`config.mk`:
```
export PLATFORM = asap7
export DESIGN_NAME = mem_arbiter_flat
export DESIGN_NICKNAME = d
export VERILOG_FILES = /design/src/rtl/mem_arbiter_pkg.sv /design/src/rtl/mem_arbiter_if.sv /design/src/rtl/mem_arbiter_arb2_pick.sv /design/src/rtl/mem_arbiter.sv /design/src/flat_wrapper.sv
export SDC_FILE = /design/constraint.sdc
export NUM_CORES = 1
export LEC_CHECK = 0
export BUFFER_PORTS_ARGS = -buffer_cell BUFx2_ASAP7_75t_R
export CAP_MARGIN = 5
export CELL_PAD_IN_SITES_DETAIL_PLACEMENT = 1
export CELL_PAD_IN_SITES_GLOBAL_PLACEMENT = 1
export CORE_ASPECT_RATIO = 1.75
export CORE_MARGIN = 1.5
export CORE_UTILIZATION = 43
export CORNER = BC
export CTS_BUF_LIST = BUFx8_ASAP7_75t_R
export CTS_CLUSTER_DIAMETER = 40
export DETAILED_ROUTE_END_ITERATION = 10
export GPL_TIMING_DRIVEN = 0
export PLACE_DENSITY = 0.92
export SYNTH_ARGS = -nofsm -noshare
export SYNTH_HDL_FRONTEND = slang
export SYNTH_SLANG_ARGS = --single-unit
```
`constraint.sdc`:
```
# times in ps, capacitances in fF
create_clock -name clk -period 247 [get_ports clk]
set_input_delay 49.4 -clock clk [delete_from_list [all_inputs] [get_ports clk]]
set_output_delay 49.4 -clock clk [all_outputs]
set_load 1 [all_outputs]
```
`src/rtl/mem_arbiter_pkg.sv`:
```
// Shared definitions for the memory arbiter and its picker.
package mem_arb_pkg;

  typedef enum logic [1:0] {
    IDLE  = 2'd0,
    ISSUE = 2'd1,
    WAIT  = 2'd2,
    ACK   = 2'd3
  } arb_state_t;

  localparam logic OWN_CPU = 1'b0;
  localparam logic OWN_DBG = 1'b1;

  // Wait counter is 3 bits wide, so the read latency tops out at 7.
  localparam int unsigned LAT_MAX = 7;

  function automatic bit lat_ok(input int unsigned lat);
    return (lat != 0) && (lat <= LAT_MAX);
  endfunction

endpackage

```
`src/rtl/mem_arbiter_if.sv`:
```
// Requester and memory-side bus of the two-way memory arbiter.
interface mem_arbiter_if #(
  parameter int unsigned AW = 8,
  parameter int unsigned DW = 8
);
  logic          cpu_req;
  logic          cpu_we;
  logic [AW-1:0] cpu_addr;
  logic [DW-1:0] cpu_wdata;
  logic [DW-1:0] cpu_rdata;
  logic          cpu_ack;

  logic          dbg_req;
  logic          dbg_we;
  logic [AW-1:0] dbg_addr;
  logic [DW-1:0] dbg_wdata;
  logic [DW-1:0] dbg_rdata;
  logic          dbg_ack;

  logic          mem_en;
  logic          mem_we;
  logic [AW-1:0] mem_addr;
  logic [DW-1:0] mem_wdata;
  logic [DW-1:0] mem_rdata;

  logic          busy;
  logic          owner;

  // Arbiter side.
  modport slave (
    input  cpu_req, cpu_we, cpu_addr, cpu_wdata,
    output cpu_rdata, cpu_ack,
    input  dbg_req, dbg_we, dbg_addr, dbg_wdata,
    output dbg_rdata, dbg_ack,
    output mem_en, mem_we, mem_addr, mem_wdata,
    input  mem_rdata,
    output busy, owner
  );

  // Requesters plus memory side.
  modport master (
    output cpu_req, cpu_we, cpu_addr, cpu_wdata,
    input  cpu_rdata, cpu_ack,
    output dbg_req, dbg_we, dbg_addr, dbg_wdata,
    input  dbg_rdata, dbg_ack,
    input  mem_en, mem_we, mem_addr, mem_wdata,
    output mem_rdata,
    input  busy, owner
  );

endinterface

```
`src/rtl/mem_arbiter_arb2_pick.sv`:
```
// Combinational two-way picker: single requester wins outright; on a tie
// either round-robin against the last owner or fixed priority to req0.
module arb2_pick #(
  parameter bit FAIR = 1'b1
) (
  input  logic req0,
  input  logic req1,
  input  logic last,
  output logic gnt_valid,
  output logic gnt_idx
);

  // Grant selection.
  always_comb begin
    gnt_valid = req0 | req1;
    gnt_idx   = 1'b0;
    if (req0 && req1) begin
      gnt_idx = FAIR ? ~last : 1'b0;
    end else if (req1) begin
      gnt_idx = 1'b1;
    end
  end

endmodule

```
`src/rtl/mem_arbiter.sv`:
```
// Arbitrates the single-port byte memory between the CPU (0) and the
// debug/loader port (1) with req/ack handshakes and MEM_LAT read latency.
module mem_arbiter #(
  parameter int unsigned AW      = 8,
  parameter int unsigned DW      = 8,
  parameter int unsigned MEM_LAT = 1,
  parameter int unsigned FAIR    = 1
) (
  input logic          clk,
  input logic          rst,
  mem_arbiter_if.slave bus
);
  import mem_arb_pkg::*;

  if (!lat_ok(MEM_LAT)) begin : g_bad_lat
    $error("mem_arbiter: MEM_LAT=%0d outside legal range 1..7", MEM_LAT);
  end

  localparam logic [2:0] CNT_INIT = 3'(MEM_LAT);

  arb_state_t    state;
  logic [2:0]    cnt;
  logic          gnt_valid;
  logic          gnt_idx;
  logic          we_sel;
  logic [AW-1:0] addr_sel;
  logic [DW-1:0] wdata_sel;

  arb2_pick #(
    .FAIR(FAIR != 0)
  ) u_pick (
    .req0      (bus.cpu_req),
    .req1      (bus.dbg_req),
    .last      (bus.owner),
    .gnt_valid (gnt_valid),
    .gnt_idx   (gnt_idx)
  );

  // Route the winning requester's command toward the memory registers.
  always_comb begin
    we_sel    = bus.cpu_we;
    addr_sel  = bus.cpu_addr;
    wdata_sel = bus.cpu_wdata;
    if (gnt_idx == OWN_DBG) begin
      we_sel    = bus.dbg_we;
      addr_sel  = bus.dbg_addr;
      wdata_sel = bus.dbg_wdata;
    end
  end

  // Access sequencer: IDLE -> ISSUE -> WAIT x MEM_LAT -> ACK, registered outputs.
  always_ff @(posedge clk) begin
    if (rst) begin
      state         <= IDLE;
      cnt           <= '0;
      bus.mem_en    <= 1'b0;
      bus.mem_we    <= 1'b0;
      bus.mem_addr  <= '0;
      bus.mem_wdata <= '0;
      bus.cpu_rdata <= '0;
      bus.dbg_rdata <= '0;
      bus.cpu_ack   <= 1'b0;
      bus.dbg_ack   <= 1'b0;
      bus.busy      <= 1'b0;
      bus.owner     <= OWN_DBG;
    end else begin
      bus.mem_en  <= 1'b0;
      bus.cpu_ack <= 1'b0;
      bus.dbg_ack <= 1'b0;
      unique case (state)
        IDLE: begin
          if (gnt_valid) begin
            bus.owner     <= gnt_idx;
            bus.mem_we    <= we_sel;
            bus.mem_addr  <= addr_sel;
            bus.mem_wdata <= wdata_sel;
            bus.mem_en    <= 1'b1;
            bus.busy      <= 1'b1;
            state         <= ISSUE;
          end
        end
        ISSUE: begin
          cnt   <= CNT_INIT;
          state <= WAIT;
        end
        WAIT: begin
          cnt <= cnt - 3'd1;
          if (cnt == 3'd1) begin
            if (!bus.mem_we) begin
              if (bus.owner == OWN_DBG) bus.dbg_rdata <= bus.mem_rdata;
              else                      bus.cpu_rdata <= bus.mem_rdata;
            end
            if (bus.owner == OWN_DBG) bus.dbg_ack <= 1'b1;
            else                      bus.cpu_ack <= 1'b1;
            state <= ACK;
          end
        end
        ACK: begin
          bus.busy <= 1'b0;
          state    <= IDLE;
        end
      endcase
    end
  end

endmodule

```
`src/flat_wrapper.sv`:
```
// flat-port wrapper written by rule: the top's interface ports become plain ports
module mem_arbiter_flat import mem_arb_pkg::*;
#(
  parameter int unsigned AW      = 8,
  parameter int unsigned DW      = 8,
  parameter int unsigned MEM_LAT = 1,
  parameter int unsigned FAIR    = 1
)
  (clk, rst, bus_cpu_req, bus_cpu_we, bus_cpu_addr, bus_cpu_wdata, bus_cpu_rdata, bus_cpu_ack, bus_dbg_req, bus_dbg_we, bus_dbg_addr, bus_dbg_wdata, bus_dbg_rdata, bus_dbg_ack, bus_mem_en, bus_mem_we, bus_mem_addr, bus_mem_wdata, bus_mem_rdata, bus_busy, bus_owner);
  mem_arbiter_if #(.AW(AW), .DW(DW)) bus_i ();
  input logic clk;
  input logic rst;
  input wire logic [$bits(bus_i.cpu_req)-1:0] bus_cpu_req;
  input wire logic [$bits(bus_i.cpu_we)-1:0] bus_cpu_we;
  input wire logic [$bits(bus_i.cpu_addr)-1:0] bus_cpu_addr;
  input wire logic [$bits(bus_i.cpu_wdata)-1:0] bus_cpu_wdata;
  output wire logic [$bits(bus_i.cpu_rdata)-1:0] bus_cpu_rdata;
  output wire logic [$bits(bus_i.cpu_ack)-1:0] bus_cpu_ack;
  input wire logic [$bits(bus_i.dbg_req)-1:0] bus_dbg_req;
  input wire logic [$bits(bus_i.dbg_we)-1:0] bus_dbg_we;
  input wire logic [$bits(bus_i.dbg_addr)-1:0] bus_dbg_addr;
  input wire logic [$bits(bus_i.dbg_wdata)-1:0] bus_dbg_wdata;
  output wire logic [$bits(bus_i.dbg_rdata)-1:0] bus_dbg_rdata;
  output wire logic [$bits(bus_i.dbg_ack)-1:0] bus_dbg_ack;
  output wire logic [$bits(bus_i.mem_en)-1:0] bus_mem_en;
  output wire logic [$bits(bus_i.mem_we)-1:0] bus_mem_we;
  output wire logic [$bits(bus_i.mem_addr)-1:0] bus_mem_addr;
  output wire logic [$bits(bus_i.mem_wdata)-1:0] bus_mem_wdata;
  input wire logic [$bits(bus_i.mem_rdata)-1:0] bus_mem_rdata;
  output wire logic [$bits(bus_i.busy)-1:0] bus_busy;
  output wire logic [$bits(bus_i.owner)-1:0] bus_owner;
  assign bus_i.cpu_req = bus_cpu_req;
  assign bus_i.cpu_we = bus_cpu_we;
  assign bus_i.cpu_addr = bus_cpu_addr;
  assign bus_i.cpu_wdata = bus_cpu_wdata;
  assign bus_cpu_rdata = bus_i.cpu_rdata;
  assign bus_cpu_ack = bus_i.cpu_ack;
  assign bus_i.dbg_req = bus_dbg_req;
  assign bus_i.dbg_we = bus_dbg_we;
  assign bus_i.dbg_addr = bus_dbg_addr;
  assign bus_i.dbg_wdata = bus_dbg_wdata;
  assign bus_dbg_rdata = bus_i.dbg_rdata;
  assign bus_dbg_ack = bus_i.dbg_ack;
  assign bus_mem_en = bus_i.mem_en;
  assign bus_mem_we = bus_i.mem_we;
  assign bus_mem_addr = bus_i.mem_addr;
  assign bus_mem_wdata = bus_i.mem_wdata;
  assign bus_i.mem_rdata = bus_mem_rdata;
  assign bus_busy = bus_i.busy;
  assign bus_owner = bus_i.owner;
  mem_arbiter #(.AW(AW), .DW(DW), .MEM_LAT(MEM_LAT), .FAIR(FAIR)) u_core (.clk(clk), .rst(rst), .bus(bus_i));
endmodule
```
Word level (Yosys, flattened, before mapping)
Cells that the tools add are included.
{"block": "word_totals", "elab_cells": 50, "out_inout_bits": 38, "ramBits": 0, "reg_bits": 43, "mem_bits_ro": 0, "mem_count": 0, "latchBits": 0}
{"block": "op_classes", "n_bitwise": 6, "reduce_logical": 11, "order_cmp": 0, "shifts": 0, "n_addsub": 1, "mul": 0, "n_eq_ne": 6, "muxes": 14, "div": 0}
{"cell": "$mux W8", "n": 2}
{"cell": "$pmux W2 S4", "n": 1}
{"cell": "$reduce_and A4 Y1", "n": 2}
{"cell": "$mux W1", "n": 7}
{"cell": "$pmux W3 S2", "n": 1}
{"cell": "$reduce_and A2 Y1", "n": 3}
{"cell": "$not A1 Y1", "n": 5}
{"cell": "$eq A2 B2 Y1 const B", "n": 2}
{"cell": "$mux W2", "n": 2}
{"cell": "$ne A2 B1 Y1 const B", "n": 2}
{"cell": "$reduce_bool A2 Y1", "n": 2}
{"cell": "$eq A3 B1 Y1 const B", "n": 1}
{"cell": "$reduce_or A3 Y1", "n": 1}
{"cell": "$sub A3 B1 Y3 const B", "n": 1}
{"cell": "$eq A2 B1 Y1 const B", "n": 1}
{"cell": "$logic_not A2 Y1", "n": 1}
{"cell": "$pmux W1 S2", "n": 1}
{"cell": "$reduce_or A2 Y1", "n": 1}
{"cell": "$logic_and A1 B1 Y1", "n": 1}
{"cell": "$or A1 B1 Y1", "n": 1}

Depth between registers and ports, before layout
Gate-level depths: netlist of run 1.
{"block": "logic_depth", "ltp_word": 3, "depth_mapped": 6, "mapped_depth_nobuf": 4}

By module
Synthesis of run 1 repeated with hierarchy kept, for this count alone.
{"block": "hier_totals", "cells_unflattened": 241, "area_unflattened_um2": 30.428}
{"mod": "mem_arbiter", "cells_each": 238, "seq_area_each_um2": 12.539, "n_inst": 1, "area_each_um2": 30.166}
{"mod": "arb2_pick", "cells_each": 3, "seq_area_each_um2": 0.000, "n_inst": 1, "area_each_um2": 0.262}

Worst setup path before layout of run 1
OpenSTA, ideal clock, no wires.
{"block": "synth_timing", "kind": "input to register", "startpoint": "input port rst", "endpoint": "register, netlist name u_core.bus.mem_addr[4]", "arrival_time_ps": 148.4, "setup_time_ps": 15.0, "cell_stages": 5, "t_required_ps": 232.0, "setup_slack_ps": 83.6, "path_cell_list": "BUFx3 INVx1 BUFx2 OA21x2 OA21x2"}
{"element": "start: declaration", "line": "flat_wrapper.sv:12", "text": "input logic rst;"}

Worst setup path in the final report of run 1
{"block": "layout_timing", "startpoint": "register, netlist name u_core.bus.owner", "endpoint": "output port bus_owner"}
{"element": "end: declaration", "line": "flat_wrapper.sv:31", "text": "output wire logic [$bits(bus_i.owner)-1:0] bus_owner;"}
No word-level cell between the ends.

==> results.json, run 1 <==
{
  "cts_hold_buf": 0,
  "r2r_slack_ps": 78,
  "start_util_pct": 44.1,
  "totalWireLength_um": 759,
  "fillerInstances": 553,
  "syn_area_um2": 31.1,
  "cp-end-kind": "output pin",
  "min_period_ps": 202,
  "power_density_nw_per_um2": 21200,
  "grt_overflow": 0,
  "die_w_um": 9.43,
  "place_ws_ps": 59.0,
  "p_sw_share_pct": 28.3,
  "path_buf_inv": 3,
  "p_comb_share_pct": 35.4,
  "status": "completed",
  "clock_skew_ps": 2.35,
  "rows": 41,
  "die_h_um": 14.2,
  "grt_pass1_wl_um": 1210,
  "dieArea_um2": 134,
  "arrival_ps": 153,
  "cp_max_fo": 10,
  "n_antenna_cell": 0,
  "internal_power_mw": 0.619,
  "synthesis.nets": 292,
  "maxSlewHeadroom_pct": 79.6,
  "slew_viol_final": 0,
  "ys_ff_latch": 43,
  "tightest_slew_ps": 65.2,
  "core_um2": 70.5,
  "wl_per_cell_um": 1.82,
  "worst_slack_ps": 44.7,
  "slowest_delay_ps": 54,
  "required_ps": 198,
  "p_total_mw": 0.864,
  "grt_pass1_vias": 2535,
  "synth_cells": 246,
  "cp_cell_sequence": "INVx1 -> BUFx2 -> BUFx2",
  "maxCapViolCount": 0,
  "clock_latency_ps": 37,
  "clkPwrFrac_pct": 25.0,
  "ctsLongestPathBuffers": 2,
  "p_seq_share_pct": 39.7,
  "m2_length_um": 232,
  "yosysWarnings": 1,
  "htreeDepth": 2,
  "cts_root_buffer": "BUFx8",
  "path_common_cell": "BUFx2",
  "wl_m3_um": 394,
  "finalSetupViolCount": 0,
  "hp-class": "in2reg",
  "cpMaxStageDelayCell": "DFFHQNx1",
  "tritoncts": "done",
  "dr_wl_m4_um": 81,
  "cts.clk_slew.worst_paths_ps": 12,
  "drt_iter0_drc": 31,
  "cts-buffers-inserted": 5,
  "first_pass_iters": 4,
  "drive_above_1_share_pct": 52.7,
  "peakVddDrop_uv": 5090,
  "cts_resized": 0,
  "antenna_left": 0,
  "nets": 381,
  "seq_area_frac_synth_pct": 40.3,
  "p_leak_nw": 23.7,
  "start_kind": "flip-flop",
  "vias": 2363,
  "gp_congestion": 0.544,
  "fin_setup_tns_ps": 0,
  "grtUsageTotal_pct": 7.11,
  "rsz0062_at_grt": "no",
  "path_class": "reg2out",
  "switchingPower_mw": 0.244,
  "fin_hold_ws_ps": 25.3,
  "vias_per_cell": 5.65,
  "drc": 0,
  "finalHoldViolations": 0,
  "cts.sinks": 43,
  "areaGrowthSynthToFinish_pct": 31.0,
  "crit_family": "buffers and inverters",
  "hpwlAfterDp_um": 631,
  "io_pins": 84,
  "synth.distinct_cells": 25,
  "io_buffers": 82,
  "cts_setup_buffers": 0,
  "avgSynthCellArea_um2": 0.126,
  "period_share_pct": 81.9,
  "max_clock_freq_mhz": 4940,
  "grt_max_degree": 13
}
[cells in the mapped netlist, drive strengths merged]
cell | number | area share, %
OA21 | 37 | 12
BUF | 18 | 5.0
AOI211 | 16 | 9.0
OR2 | 1 | 0.28
AND4 | 17 | 5.6
NAND3 | 2 | 1.5
XOR2 | 2 | 1.0
INV | 53 | 7.6
DFFHQN | 43 | 40
AND5 | 1 | 0.94
AND3 | 4 | 1.1
AO21 | 22 | 6.2
AO32 | 1 | 0.38
AND2 | 20 | 5.6
OA211 | 3 | 1.1
NOR2 | 2 | 0.56
OAI21 | 1 | 0.38
OR3 | 3 | 1.2
[cell families after synthesis]
logic type / count (synthesis) / synth area share [%]
AO/OA/AOI/OAI: 80 / 29.2
XOR/XNOR: 2 / 1.03
buffers and inverters: 71 / 12.7
flip-flops: 43 / 40.3
AND/OR/NAND/NOR: 50 / 16.7
[worst reg2reg max path, stage by stage (launching register included)]
cell and delay [ps]:
DFFHQNx1 55, OA21x2 24, BUFx2 22, BUFx2 27, AO21x1 19, OA21x2 15
[sequential cells by signal, indices dropped and copies added, names as in the netlist, 2 cells and up]
signal,count
u_core.bus.mem_wdata,8
u_core.bus.dbg_rdata,8
u_core.bus.mem_addr,8
u_core.cnt,3
u_core.bus.cpu_rdata,8
u_core.state,2
[per-layer routing]
metal	track usage, %	vias to the layer above	part of all wire [%]
M7	0	-	0
M6	0	0	0
M5	3.21	0	6.9
M4	4.02	42	11
M3	15.8	124	52
M2	11.5	1207	31
M1	-	990	-
[cell usage in the layout (no fill, tap or decap), types with 2 or more instances in the layout]
| master | synthesis | routed |
|---|---|---|
| AO21x1 | 22 | 22 |
| BUFx3 | 4 | 4 |
| BUFx6f | 2 | 2 |
| AOI211x1 | 16 | 16 |
| OR3x4 | 2 | 2 |
| AND4x1 | 17 | 17 |
| AND3x1 | 4 | 4 |
| NOR2x1 | 2 | 2 |
| BUFx2 | 11 | 93 |
| AND2x2 | 20 | 20 |
| BUFx8 | 0 | 7 |
| INVx1 | 51 | 52 |
| DFFHQNx1 | 43 | 43 |
| OA21x2 | 37 | 37 |
| XOR2x2 | 2 | 2 |
| OA211x2 | 3 | 3 |
[per-stage QoR]
| step | utilization (%) | instances | instance area (um2) |
|---|---|---|---|
| floorplan | - | 246 | 31.1 |
| global placement | 55.9 | 410 | 39.5 |
| detailed placement | 55.9 | 410 | 39.5 |
| CTS | 57.7 | 418 | 40.7 |
| global route | 57.7 | 418 | 40.7 |
| finish | 57.7 | 418 | 40.7 |
[cell type report]
class	instances	area, um2	area share (%)
multi-input cells	132	14.6	35.9
well taps	82	2.39	5.87
repair buffers	82	5.98	14.7
clock buffers	7	1.22	3.01
plain buffers	18	1.56	3.83
flip-flops and latches	43	12.5	30.8
clock inverters	1	0.0437	0.107
inverters	53	2.38	5.84
[power by group through the flow]
stage	Clock [mW]	Combinational, mW	Sequential [mW]
2_1_floorplan	0	0.235	0.349
3_3_place_gp	0	0.301	0.351
3_5_place_dp	0	0.306	0.351
4_1_cts	0.217	0.308	0.343
5_1_grt	0.224	0.320	0.345
6_report	0.216	0.305	0.343
[final timing paths]
path / to / cells after the start / start
setup / recovery: bus_owner / 3 / u_core.bus.owner
hold / removal: u_core.bus.dbg_rdata[7] / 2 / rst
setup reg to reg: u_core.bus.mem_wdata[0] / 5 / u_core.bus.owner
hold reg to reg: u_core.bus.dbg_rdata[7] / 1 / u_core.bus.dbg_rdata[7]
(Power assumes the default switching activity.)
==> run 2, diff against run 1 <==
--- a/config.mk
+++ b/config.mk
@@ -5,19 +5,20 @@
 export SDC_FILE = /design/constraint.sdc
 export NUM_CORES = 1
 export LEC_CHECK = 0
+export ABC_AREA = 1
 export BUFFER_PORTS_ARGS = -buffer_cell BUFx2_ASAP7_75t_R
 export CAP_MARGIN = 5
 export CELL_PAD_IN_SITES_DETAIL_PLACEMENT = 1
 export CELL_PAD_IN_SITES_GLOBAL_PLACEMENT = 1
 export CORE_ASPECT_RATIO = 1.75
 export CORE_MARGIN = 1.5
-export CORE_UTILIZATION = 43
+export CORE_UTILIZATION = 41
 export CORNER = BC
 export CTS_BUF_LIST = BUFx8_ASAP7_75t_R
 export CTS_CLUSTER_DIAMETER = 40
 export DETAILED_ROUTE_END_ITERATION = 10
 export GPL_TIMING_DRIVEN = 0
-export PLACE_DENSITY = 0.92
+export PLACE_DENSITY = 0.86
 export SYNTH_ARGS = -nofsm -noshare
 export SYNTH_HDL_FRONTEND = slang
 export SYNTH_SLANG_ARGS = --single-unit
==> constraint.sdc (replaced) <==
# times in ps, capacitances in fF
create_clock -name clk -period 210 [get_ports clk]
set_input_delay 42 -clock clk [delete_from_list [all_inputs] [get_ports clk]]
set_output_delay 42 -clock clk [all_outputs]
set_load 1 [all_outputs]
==> results.json, run 2 <==
{
  "hp-class": "in2reg",
  "final_common_cell": "BUFx2",
  "fillerInstances": 626,
  "ctsLongestPathBuffers": 2,
  "maxCapViolCount": 0,
  "yosysWarnings": 1,
  "p_total_mw": 0.891,
  "avgSynthCellArea_um2": 0.125,
  "ys.flop_type": "DFFHQNx1",
  "seq_area_frac_synth_pct": 35.9,
  "antenna_left": 0,
  "synth_cells": 280,
  "power_density_nw_per_um2": 20000,
  "cp_cell_sequence": "INVx1 -> BUFx2",
  "mostFrequentLayoutCells": "87 x BUFx2, 67 x INVx1, 43 x DFFHQNx1",
  "syn_area_um2": 34.9,
  "synth.distinct_cells": 17,
  "arrival_ps": 127,
  "htreeDepth": 2,
  "tritoncts": "done",
  "hpwlAfterDp_um": 677,
  "core_um2": 82.1,
  "gp_congestion": 0.543,
  "cp.depth": 2,
  "cts_setup_buffers": 0,
  "cts_root_buffer": "BUFx8",
  "status": "completed",
  "period_share_pct": 80.4,
  "cts-buffers-inserted": 5,
  "p_leak_nw": 25.3,
  "drt_iter0_drc": 27,
  "grt_pass1_wl_um": 1240,
  "final_cells": 459,
  "yosysMostFrequentCell": "INVx1",
  "grt_max_degree": 13,
  "worstReg2RegStart": "u_core.state[0]",
  "grt_pass1_vias": 2577,
  "r2r_end": "u_core.cnt[0]",
  "n_antenna_cell": 0,
  "synth_top_area_share_pct": 35.9,
  "area.sequential_um2": 12.5,
  "io_pins": 84,
  "clock_latency_ps": 37,
  "crit_family": "flip-flops",
  "cts_hold_buf": 0,
  "use_m3_pct": 14.6,
  "cp-end-kind": "output pin",
  "dieArea_um2": 152,
  "rsz0062_at_grt": "no",
  "cp_max_fo": 3,
  "drive_above_1_share_pct": 36.7,
  "required_ps": 168,
  "synth_area_leader_cell": "DFFHQNx1",
  "multi_input_area_um2": 18.2,
  "synthesis.nets": 326,
  "grtUsagem4_pct": 4.44,
  "slowest_delay_ps": 48,
  "worstHoldStart": "bus_cpu_wdata[7]",
  "nets": 416,
  "slew_viol_final": 0,
  "async_reset_ff_share_pct": 0,
  "cpMaxStageDelayCell": "DFFHQNx1",
  "tightest_slew_ps": 55.4,
  "synthTopCellsByArea": "DFFHQNx1 36%, OAI21x1 12%, AOI21x1 12%",
  "min_period_ps": 169,
  "finalHoldViolations": 0,
  "io_buffers": 83,
  "die_w_um": 9.98,
  "areaGrowthSynthToFinish_pct": 27.6,
  "path_class": "reg2out",
  "grt_overflow": 0,
  "totalWireLength_um": 784,
  "cts.sinks": 43,
  "ys_ff_latch": 43,
  "grtUsageTotal_pct": 6.59,
  "rr_worst_depth": 6,
  "cts.clk_slew.worst_paths_ps": 13,
  "fin_setup_tns_ps": 0,
  "maxSlewHeadroom_pct": 82.7,
  "finalSetupViolCount": 0,
  "die_h_um": 15.2,
  "r2r_slack_ps": 52,
  "synth_commonest_cells": "65 x INVx1, 43 x DFFHQNx1, 37 x OAI21x1",
  "worstHoldEndpoint": "u_core.bus.mem_wdata[7]",
  "first_pass_iters": 5,
  "busiest_layer": "M3",
  "use_m2_pct": 10.1,
  "clock_skew_ps": 1.69,
  "max_clock_freq_mhz": 5920,
  "vias": 2484,
  "min_path_cells": 3,
  "drc": 0,
  "peakVddDrop_uv": 4010,
  "placed_cells": 451,
  "vias_per_cell": 5.41,
  "wl_per_cell_um": 1.71,
  "start_kind": "flip-flop",
  "start_util_pct": 42.5,
  "rows": 44,
  "cts_resized": 0,
  "path_buf_inv": 2
}
[run 2: kinds of logic (layout without fill, tap and decap cells)]
group / after synthesis / in the layout / share of synthesized area (%)
AOI/OAI and AO/OA: 93 / 93 / 30.1
DFF: 43 / 43 / 35.9
buffers and inverters: 78 / 169 / 11.9
and+or+nand+nor: 66 / 66 / 22.1
[run 2: area by class of cell]
cell class | count | share of cell area (%)
Buffer | 11 | 2.68
Clock buffer | 5 | 1.96
Clock inverter | 3 | 0.327
Inverter | 67 | 6.64
Multi-Input combinational cell | 159 | 40.9
Sequential cell | 43 | 28.1
Tap cell | 88 | 5.76
Timing Repair Buffer | 83 | 13.6
[run 2: layer usage]
layer	vias up	part of all wire, %	routed length (um)
M3	120	53	417
M5	0	5.2	41
M1	1052	-	-
M4	32	12	94
M2	1280	29	230
M7	-	0	0
M6	0	0	0
[run 2: report_power, final]
part / total [mW] / leakage, nW / switching (mW) / internal [mW]
clock network: 0.215 / 0.826 / 0.104 / 0.112
registers: 0.372 / 6.96 / 0.0168 / 0.355
logic: 0.304 / 17.5 / 0.184 / 0.120
total: 0.891 / 25.3 / 0.304 / 0.587
[run 2: tightest hold or removal path, cell delays in order]
cell	delay [ps]
BUFx2	11
NAND2x1	9
AOI21x1	7
[run 2: worst max-delay path by stage]
stage                                  from                 endpoint
after floorplan             u_core.state[0]            u_core.cnt[0]
after global placement      u_core.state[1]  u_core.bus.cpu_rdata[2]
after detailed placement    u_core.state[1]  u_core.bus.dbg_rdata[7]
after CTS                 u_core.bus.mem_we               bus_mem_we
after global routing      u_core.bus.mem_we               bus_mem_we
final                     u_core.bus.mem_we               bus_mem_we
[run 2: metrics by stage]
step	hold WS, ps	worst slack [ps]	util [%]	instance area, um2
floorplan	44.5	63.5	-	34.9
global placement	43.2	54.5	53.0	43.6
detailed placement	43.7	53.1	53.0	43.6
CTS	19.3	39.1	54.3	44.6
global route	19.8	37.2	54.3	44.6
finish	20.3	41.1	54.3	44.6
==> run 3, diff against run 2 <==
--- a/config.mk
+++ b/config.mk
@@ -5,14 +5,14 @@
 export SDC_FILE = /design/constraint.sdc
 export NUM_CORES = 1
 export LEC_CHECK = 0
-export ABC_AREA = 1
+export ABC_AREA = 0
 export BUFFER_PORTS_ARGS = -buffer_cell BUFx2_ASAP7_75t_R
 export CAP_MARGIN = 5
 export CELL_PAD_IN_SITES_DETAIL_PLACEMENT = 1
 export CELL_PAD_IN_SITES_GLOBAL_PLACEMENT = 1
 export CORE_ASPECT_RATIO = 1.75
 export CORE_MARGIN = 1.5
-export CORE_UTILIZATION = 41
+export CORE_UTILIZATION = 40
 export CORNER = BC
 export CTS_BUF_LIST = BUFx8_ASAP7_75t_R
 export CTS_CLUSTER_DIAMETER = 40
==> constraint.sdc (replaced) <==
# times in ps, capacitances in fF
create_clock -name clk -period 159 [get_ports clk]
set_input_delay 31.8 -clock clk [delete_from_list [all_inputs] [get_ports clk]]
set_output_delay 31.8 -clock clk [all_outputs]
set_load 1 [all_outputs]
==> results.json, run 3 (synthesized netlist as in run 1, its figures left out) <==
{
  "ctsLongestPathBuffers": 2,
  "worstHoldStart": "rst",
  "worstHoldEndpoint": "u_core.bus.dbg_rdata[0]",
  "required_ps": 190,
  "min_path_cells": 2,
  "gp_congestion": 0.546,
  "final_common_cell": "BUFx2",
  "p_total_mw": 1.31,
  "grt_max_degree": 18,
  "cp_max_fo": 10,
  "arrival_ps": 187,
  "grt_overflow": 0,
  "maxSlewHeadroom_pct": 79.5,
  "n_antenna_cell": 0,
  "hpwlAfterDp_um": 618,
  "fin_hold_ws_ps": 7.66,
  "cp-end-kind": "flip-flop",
  "areaGrowthSynthToFinish_pct": 31.6,
  "rows": 42,
  "clock_skew_ps": 2.43,
  "die_h_um": 14.7,
  "hp-class": "in2reg",
  "post-route-util_pct": 54.3,
  "antenna_left": 0,
  "finalHoldViolations": 0,
  "first_pass_iters": 4,
  "dr_wl_m4_um": 84,
  "tritoncts": "done",
  "placed_cells": 412,
  "grt_pass1_vias": 2516,
  "vias": 2363,
  "worstReg2RegStart": "u_core.state[0]",
  "slew_viol_final": 0,
  "clock_latency_ps": 37,
  "r2r_slack_ps": 3,
  "switchingPower_mw": 0.385,
  "tightest_slew_ps": 65.7,
  "cts.sinks": 43,
  "wl_m3_um": 378,
  "worst_slack_ps": 3.17,
  "core_um2": 75.3,
  "period_share_pct": 98.0,
  "drive_above_1_share_pct": 53.3,
  "dieArea_um2": 142,
  "p_sw_share_pct": 29.5,
  "totalWireLength_um": 751,
  "die_w_um": 9.66,
  "nets": 383,
  "io_pins": 84,
  "p_seq_share_pct": 40.5,
  "wl_per_cell_um": 1.78,
  "grtUsageTotal_pct": 6.70,
  "grt_pass1_wl_um": 1190,
  "cts-buffers-inserted": 5,
  "io_buffers": 82,
  "path_class": "reg2reg",
  "peakVddDrop_uv": 8050,
  "htreeDepth": 2,
  "final_cell_area_um2": 40.9,
  "postPlaceCellArea_um2": 39.5,
  "p_comb_share_pct": 37.6,
  "fin_setup_tns_ps": 0,
  "r2r_end": "u_core.bus.dbg_rdata[2]",
  "drt_iter0_drc": 34,
  "maxCapViolCount": 0,
  "rsz0062_at_grt": "yes",
  "start_util_pct": 41.3,
  "p_leak_nw": 24.0,
  "clkPwrFrac_pct": 21.9,
  "power_density_nw_per_um2": 31900,
  "status": "completed",
  "rr_worst_depth": 4,
  "drc": 0,
  "m2_length_um": 248,
  "mostFrequentLayoutCells": "89 x BUFx2, 52 x INVx1, 42 x DFFHQNx1",
  "max_clock_freq_mhz": 6420,
  "min_period_ps": 156,
  "final_cells": 422,
  "cts.clk_slew.worst_paths_ps": 12,
  "start_kind": "flip-flop",
  "vias_per_cell": 5.60,
  "cts_root_buffer": "BUFx8",
  "internal_power_mw": 0.921,
  "finalSetupViolCount": 0,
  "place_ws_ps": -10.5
}
-- run 3: critical path, cell delays in order (launching register included) --
cell,delay (ps)
DFFHQNx1,37
BUFx4f,20
AND5x2,29
NAND3x1,37
AOI211x1,25
-- run 3: final cells by class --
| cell class | count | area (um2) |
|---|---|---|
| clock buffers | 5 | 0.875 |
| repair buffers | 86 | 6.31 |
| multi-input cells | 132 | 14.6 |
| plain buffers | 16 | 1.57 |
| clock inverters | 3 | 0.146 |
| fillers | 566 | 34.4 |
| inverters | 53 | 2.39 |
| well taps | 84 | 2.45 |
| flip-flops and latches | 43 | 12.6 |
-- run 3: metal layers --
metal	vias to the layer above	part of all wire, %	track usage (%)
M1	994	-	-
M2	1206	33	11.1
M3	126	50	14.7
M4	37	11	4.09
M5	0	5.3	2.72
M6	0	0	0
M7	-	0	0
-- run 3: how the worst max path moves through the flow --
stage                     startpoint                 endpoint  slack, ps  cells past startpoint
CTS                 u_core.bus.owner                bus_owner        0.2                      3
global route         u_core.state[0]  u_core.bus.dbg_rdata[6]         -2                      4
detailed placement       bus_cpu_req  u_core.bus.mem_wdata[3]        -11                      7
global placement         bus_cpu_req  u_core.bus.mem_wdata[7]        -10                      7
finish               u_core.state[0]  u_core.bus.dbg_rdata[2]          3                      4
floorplan           u_core.bus.owner   u_core.bus.mem_addr[6]          1                      5
-- run 3: what timing repair did --
item	in CTS	in global routing
gates resized for setup	6	2
hold buffers	0	0
endpoints found under the setup margin	17	26
pin swaps	1	2
setup buffers	3	0
gates cloned	1	0
-- run 3: power groups by stage --
stage	registers [mW]	clock network [mW]	logic, mW
after CTS	0.529	0.290	0.495
after detailed placement	0.546	0	0.474
final	0.529	0.286	0.492
after global placement	0.545	0	0.469
after floorplan	0.543	0	0.366
after global routing	0.531	0.301	0.518
